==> src/rtl/riscv_pkg.sv <==
// Shared RISC-V core definitions: datapath widths, register indices and the
// major opcodes used by decode, write-back selection and the register file.
package riscv_pkg;

   localparam int unsigned XLEN       = 32;
   localparam int unsigned REG_ADDR_W = 5;
   localparam int unsigned NUM_REGS   = 32;

   localparam logic [REG_ADDR_W-1:0] REG_ZERO = 5'd0;
   localparam logic [REG_ADDR_W-1:0] REG_SP   = 5'd2;

   localparam logic [XLEN-1:0] SP_RESET_DEFAULT = 32'h0000_3FFC;

   localparam logic [6:0] OP_LOAD   = 7'b000_0011;
   localparam logic [6:0] OP_JAL    = 7'b110_1111;
   localparam logic [6:0] OP_JALR   = 7'b110_0111;
   localparam logic [6:0] OP_OP     = 7'b011_0011;
   localparam logic [6:0] OP_OP_IMM = 7'b001_0011;

   // One-hot select of a register index, empty for x0 or when not enabled.
   function automatic logic [NUM_REGS-1:0] reg_onehot(input logic en,
                                                      input logic [REG_ADDR_W-1:0] idx);
      logic [NUM_REGS-1:0] oh;
      oh = {NUM_REGS{1'b0}};
      if (en && (idx != REG_ZERO)) begin
         oh[idx] = 1'b1;
      end else begin
         oh = {NUM_REGS{1'b0}};
      end
      return oh;
   endfunction

endpackage

==> src/rtl/reg_scoreboard.sv <==
// Pending-write scoreboard: tracks destinations of in-flight long-latency
// producers and asks decode to stall while a used source is still pending.
module reg_scoreboard
   import riscv_pkg::*;
(
   input  logic                  clk,
   input  logic                  rst_n,
   input  logic                  mark_valid,
   input  logic [REG_ADDR_W-1:0] mark_rd,
   input  logic                  we,
   input  logic [REG_ADDR_W-1:0] rd_addr,
   input  logic [REG_ADDR_W-1:0] rs1_addr,
   input  logic [REG_ADDR_W-1:0] rs2_addr,
   input  logic                  rs1_used,
   input  logic                  rs2_used,
   output logic                  stall,
   output logic [NUM_REGS-1:0]   busy_mask
);

   logic [NUM_REGS-1:0] busy_q;
   logic [NUM_REGS-1:0] busy_d;
   logic [NUM_REGS-1:0] set_mask_s;
   logic [NUM_REGS-1:0] clr_mask_s;
   logic                rs1_wait_s;
   logic                rs2_wait_s;

   // Set is applied after clear so a newer producer keeps ownership of rd.
   always_comb begin
      set_mask_s = reg_onehot(mark_valid, mark_rd);
      clr_mask_s = reg_onehot(we, rd_addr);
      busy_d     = (busy_q & ~clr_mask_s) | set_mask_s;
      busy_d[0]  = 1'b0;
   end

   // Busy bit state register.
   always_ff @(posedge clk or negedge rst_n) begin
      if (!rst_n) begin
         busy_q <= {NUM_REGS{1'b0}};
      end else begin
         busy_q <= busy_d;
      end
   end

   // A write-back landing this cycle satisfies the source through the bypass.
   always_comb begin
      rs1_wait_s = 1'b0;
      rs2_wait_s = 1'b0;
      if (rs1_used && busy_q[rs1_addr] && !(we && (rd_addr == rs1_addr))) begin
         rs1_wait_s = 1'b1;
      end else begin
         rs1_wait_s = 1'b0;
      end
      if (rs2_used && busy_q[rs2_addr] && !(we && (rd_addr == rs2_addr))) begin
         rs2_wait_s = 1'b1;
      end else begin
         rs2_wait_s = 1'b0;
      end
   end

   assign stall     = rs1_wait_s | rs2_wait_s;
   assign busy_mask = busy_q;

endmodule

==> src/rtl/reg_bank.sv <==
// Architectural integer register file x1..x31 with write-through bypass on
// both read ports and a pending-write scoreboard for long-latency producers.
module reg_bank
   import riscv_pkg::*;
#(
   parameter int unsigned     DATA_W   = XLEN,
   parameter logic [XLEN-1:0] SP_RESET = SP_RESET_DEFAULT
) (
   input  logic                  clk,
   input  logic                  rst_n,
   input  logic [REG_ADDR_W-1:0] rs1_addr,
   input  logic [REG_ADDR_W-1:0] rs2_addr,
   input  logic                  rs1_used,
   input  logic                  rs2_used,
   output logic [DATA_W-1:0]     rs1_data,
   output logic [DATA_W-1:0]     rs2_data,
   input  logic                  we,
   input  logic [REG_ADDR_W-1:0] rd_addr,
   input  logic [DATA_W-1:0]     wdata,
   input  logic                  mark_valid,
   input  logic [REG_ADDR_W-1:0] mark_rd,
   output logic                  stall,
   output logic [NUM_REGS-1:0]   busy_mask
);

   logic [DATA_W-1:0]   regs_q [1:NUM_REGS-1];
   logic [DATA_W-1:0]   regs_d [1:NUM_REGS-1];
   logic [DATA_W-1:0]   rf_s   [0:NUM_REGS-1];
   logic [NUM_REGS-1:0] wr_sel_s;
   logic                byp1_s;
   logic                byp2_s;

   // Write decode; x0 never appears in the select so its writes vanish.
   always_comb begin
      wr_sel_s = reg_onehot(we, rd_addr);
      for (int i = 1; i < NUM_REGS; i++) begin
         if (wr_sel_s[i]) begin
            regs_d[i] = wdata;
         end else begin
            regs_d[i] = regs_q[i];
         end
      end
   end

   // Register storage; sp comes out of reset pointing at the stack top.
   always_ff @(posedge clk or negedge rst_n) begin
      if (!rst_n) begin
         for (int i = 1; i < NUM_REGS; i++) begin
            regs_q[i] <= (i == int'(REG_SP)) ? DATA_W'(SP_RESET) : {DATA_W{1'b0}};
         end
      end else begin
         regs_q <= regs_d;
      end
   end

   // Flat view with hardwired x0 so the read muxes index a full array.
   always_comb begin
      rf_s[0] = {DATA_W{1'b0}};
      for (int i = 1; i < NUM_REGS; i++) begin
         rf_s[i] = regs_q[i];
      end
   end

   assign byp1_s = we && (rd_addr == rs1_addr);
   assign byp2_s = we && (rd_addr == rs2_addr);

   // Read ports: x0 first, then same-cycle write-back, then storage.
   always_comb begin
      rs1_data = {DATA_W{1'b0}};
      rs2_data = {DATA_W{1'b0}};
      if (rs1_addr == REG_ZERO) begin
         rs1_data = {DATA_W{1'b0}};
      end else if (byp1_s) begin
         rs1_data = wdata;
      end else begin
         rs1_data = rf_s[rs1_addr];
      end
      if (rs2_addr == REG_ZERO) begin
         rs2_data = {DATA_W{1'b0}};
      end else if (byp2_s) begin
         rs2_data = wdata;
      end else begin
         rs2_data = rf_s[rs2_addr];
      end
   end

   reg_scoreboard u_scoreboard (
      .clk        (clk),
      .rst_n      (rst_n),
      .mark_valid (mark_valid),
      .mark_rd    (mark_rd),
      .we         (we),
      .rd_addr    (rd_addr),
      .rs1_addr   (rs1_addr),
      .rs2_addr   (rs2_addr),
      .rs1_used   (rs1_used),
      .rs2_used   (rs2_used),
      .stall      (stall),
      .busy_mask  (busy_mask)
   );

endmodule
==> config.mk <==
export PLATFORM = asap7
export DESIGN_NAME = reg_bank
export DESIGN_NICKNAME = d
export VERILOG_FILES = /design/src/rtl/riscv_pkg.sv /design/src/rtl/reg_scoreboard.sv /design/src/rtl/reg_bank.sv
export SDC_FILE = /design/constraint.sdc
export NUM_CORES = 2
export LEC_CHECK = 0
export BUFFER_PORTS_ARGS = -buffer_cell BUFx2_ASAP7_75t_R
export CAP_MARGIN = 20
export CORE_UTILIZATION = 45
export CORNER = TC
export CTS_BUF_LIST = BUFx16f_ASAP7_75t_R
export DETAILED_ROUTE_END_ITERATION = 10
export SLEW_MARGIN = 20
export SYNTH_ARGS = -nofsm -noshare
export SYNTH_HDL_FRONTEND = slang
export SYNTH_SLANG_ARGS = --single-unit
==> constraint.sdc <==
# times in ps, capacitances in fF
create_clock -name clk -period 1160 [get_ports clk]
set_input_delay 232 -clock clk [delete_from_list [all_inputs] [get_ports clk]]
set_output_delay 232 -clock clk [all_outputs]
set_load 10 [all_outputs]
==> flow_metrics.py <==
metrics = {
    "worst_setup_path": {
        "crit_path_max_incr_delay_ps": 129,
        "worst_ep_arrival_time_ps": 770,
        "cp_slowest_cell": "INVx4",
        "crit_path_max_fanout": 75,
        "start_kind": "input port",
        "end_kind": "primary output",
        "critical_path.cell_chain": "BUFx8 > INVx4 > BUFx6f > OA211x2 > AOI211x1 > OR3x1 > AO32x1 > OA21x2 > BUFx2",
        "crit_type": "input port to primary output",
        "r2r_slack_ps": 1015,
        "required_ps": 928,
    },
    "floorplan": {
        "die_h_um": 48.0,
        "initial_core_util": 0.452,
        "die_x_um": 48.0,
        "core_sq_um": 2110,
        "boundaryPins": 155,
        "die_area_sq_um": 2310,
        "rows": 170,
    },
    "clocking": {
        "path_clk_slew_ps": 18,
        "cts_resized": 0,
        "cts_setup_buffers": 0,
        "cts_made_buffers": 60,
        "htreeDepth": 2,
        "clock_sinks": 1023,
        "clk_latency_ps": 95,
        "cts_buffer_depth": 3,
        "ctsHoldBuffers": 0,
        "root_buffer": "BUFx16f",
        "cts_tree": "built",
    },
    "final_layout": {
        "final_layout_size_suffix_gt1_frac": 0.231,
        "nNetsFinal": 7949,
        "final_area_sq_um": 1010,
        "fill_cells": 10900,
        "antenna_cells": 0,
        "area.growth.synth_to_final_pct": 5.80,
    },
    "timing": {
        "fmax_ghz": 0.998,
        "finalCriticalPeriod_ps": 1002,
        "tns_ps": 0,
        "rsz0062_at_grt": "no",
        "fin_skew_ps": 0,
        "min_period_over_period": 0.863,
        "tightestPinTransition_ps": 368,
        "slew_violations": 41,
        "maxSlewHeadroom": -0.150,
        "setup_violations": 0,
        "hold_viol": 0,
    },
    "grt": {
        "grt_first_pass_wirelength_mm": 44.0,
        "grt_overflow": 0,
        "grt_use_m2": 0.383,
        "grt_max_degree": 129,
        "grt_use_total": 0.160,
        "top_usage_layer": "M2",
        "gr-usage-m4": 0.0478,
        "use_m3": 0.325,
        "grt_pass1_vias": 62600,
    },
    "routing": {
        "ant_nets": 0,
        "drc": 0,
        "drt-initial-drc-count": 2425,
        "wl_mm": 32.0,
        "detail_route.wl_per_cell_um": 3.83,
        "num_vias": 77600,
        "dr.pass1.iters": 5,
        "routed_via_density": 9.27,
    },
    "placed_design": {
        "place_congestion": 0.603,
        "placed_area_sq_um": 980,
        "hpwl_mm": 18.5,
        "port_buffers": 153,
    },
    "synthesis": {
        "async_flop_share": 1.00,
        "ys_seq_area_frac": 0.407,
        "synth-seq-cells": 1023,
        "ys.flop_type": "DFFASRHQNx1",
        "netlist_area_sq_um": 953,
        "synthCells": 7254,
        "yosys_warnings": 1,
        "syn-mean-instance-area_sq_um": 0.131,
        "ys_types": 42,
    },
    "outcome": {
        "violations": "max-slew violations",
        "outcome": "complete, but fails checks",
    },
    "pwr": {
        "irDropWorstVdd_mv": 1.65,
        "power_leakage_uw": 0.648,
        "power_density_nw_per_um2": 3400,
        "power_uw": 3430,
    },
    "min_path": {
        "hp-class": "flip-flop to flip-flop",
    },
    "flow_run": {
        "maxCapViolations": 0,
    },
}
[per-stage QoR]
stage               hold slack (ps)  utilization  setup WS [ps]  instances
floorplan                      54.8            -            443       8276
global placement               57.6        0.465            218       8241
detailed placement             57.7        0.465            212       8241
CTS                            57.2        0.475            212       8351
global route                   58.5        0.478            160       8365
finish                         57.4        0.478            158       8365
[worst max-delay path: cells and delay by family]
family                 cells  cell delay, ps
and+or+nand+nor            1              44
buffers and inverters      4             263
AOI/OAI and AO/OA          4             136
[cells in the final DEF, fill, tap and decap left out, types with 126 or more instances in the layout]
cell type,Yosys,routed
AND2x2,197,197
AND3x1,185,185
INVx1,483,476
DFFASRHQNx1,1023,1023
NAND2x1,628,628
AO21x1,1352,1352
OA21x2,265,265
OA211x2,740,740
OR2x2,126,126
TIEHIx1,1,1023
BUFx2,656,145
NOR2x1,992,992
[cells in the mapped netlist (2+ instances only)]
| library cell | number | share of area |
|---|---|---|
| OAI22x1 | 18 | 0.0028 |
| OR3x1 | 47 | 0.0043 |
| OR2x2 | 126 | 0.012 |
| OR5x1 | 2 | 0.00024 |
| BUFx6f | 6 | 0.00092 |
| BUFx2 | 656 | 0.050 |
| OA211x2 | 740 | 0.091 |
| AND4x1 | 12 | 0.0013 |
| BUFx4f | 7 | 0.00086 |
| OAI21x1 | 30 | 0.0037 |
| BUFx3 | 87 | 0.0080 |
| AOI22x1 | 3 | 0.00046 |
| AND3x1 | 185 | 0.017 |
| DFFASRHQNx1 | 1023 | 0.41 |
| XOR2x2 | 2 | 0.00034 |
| NOR2x1 | 992 | 0.091 |
| OA33x2 | 43 | 0.0066 |
| INVx1 | 483 | 0.022 |
| OA21x2 | 265 | 0.028 |
| NAND2x1 | 628 | 0.058 |
| AO221x1 | 74 | 0.011 |
| OR4x1 | 85 | 0.0091 |
| AOI21x1 | 3 | 0.00037 |
| AND5x1 | 4 | 0.00049 |
| AOI211x1 | 94 | 0.017 |
| AND2x2 | 197 | 0.018 |
| AO33x2 | 3 | 0.00046 |
| OA31x2 | 26 | 0.0060 |
| AO21x1 | 1352 | 0.12 |
| AO32x1 | 49 | 0.0060 |
[final cells by class]
class | count | area, sq um | area share
Tie cell | 1024 | 44.8 | 0.0444
Multi-Input combinational cell | 4986 | 486 | 0.482
Tap cell | 426 | 12.4 | 0.0123
Timing Repair Buffer | 311 | 32.5 | 0.0322
Clock buffer | 61 | 19.6 | 0.0194
Inverter | 485 | 21.5 | 0.0214
Clock inverter | 49 | 3.31 | 0.00328
Sequential cell | 1023 | 388 | 0.385
[metal layers]
layer	wire length, um	vias up
M1	-	25200
M2	10800	44500
M3	15500	7260
M4	4920	537
M5	745	6
M6	2	0
M7	0	-
[cell families after synthesis]
logic type                count (synthesis)  synth area share
DFF                                    1023             0.407
AOI/OAI and AO/OA                      2705             0.299
xor gates and xnor gates                  2          0.000337
other                                     2         0.0000918
and+or+nand+nor                        2279             0.211
buffers and inverters                  1243            0.0827
[flip-flops by register name, summed over array words and instances, names as in the netlist]
name                    count
u_scoreboard.busy_mask     31
regs_q                    992
[path summary, 6_finish.rpt]
kind                                       startpoint                         end  cells after the start
max                                       rs1_addr[0]                 rs1_data[2]                      9
min reg2reg                u_scoreboard.busy_mask[10]  u_scoreboard.busy_mask[10]                      1
max reg2reg                 u_scoreboard.busy_mask[3]   u_scoreboard.busy_mask[3]                      2
max in group asynchronous                       rst_n                 regs_q[986]                      6
min in group asynchronous                       rst_n                 regs_q[326]                      1
min                        u_scoreboard.busy_mask[10]  u_scoreboard.busy_mask[10]                      1
[power by group]
part | switching [uW] | internal, uW | total (uW)
clock network | 405 | 374 | 780
logic | 565 | 575 | 1140
registers | 243 | 1270 | 1510
total | 1210 | 2220 | 3430
No activity file was read; power rests on OpenSTA's default activity.
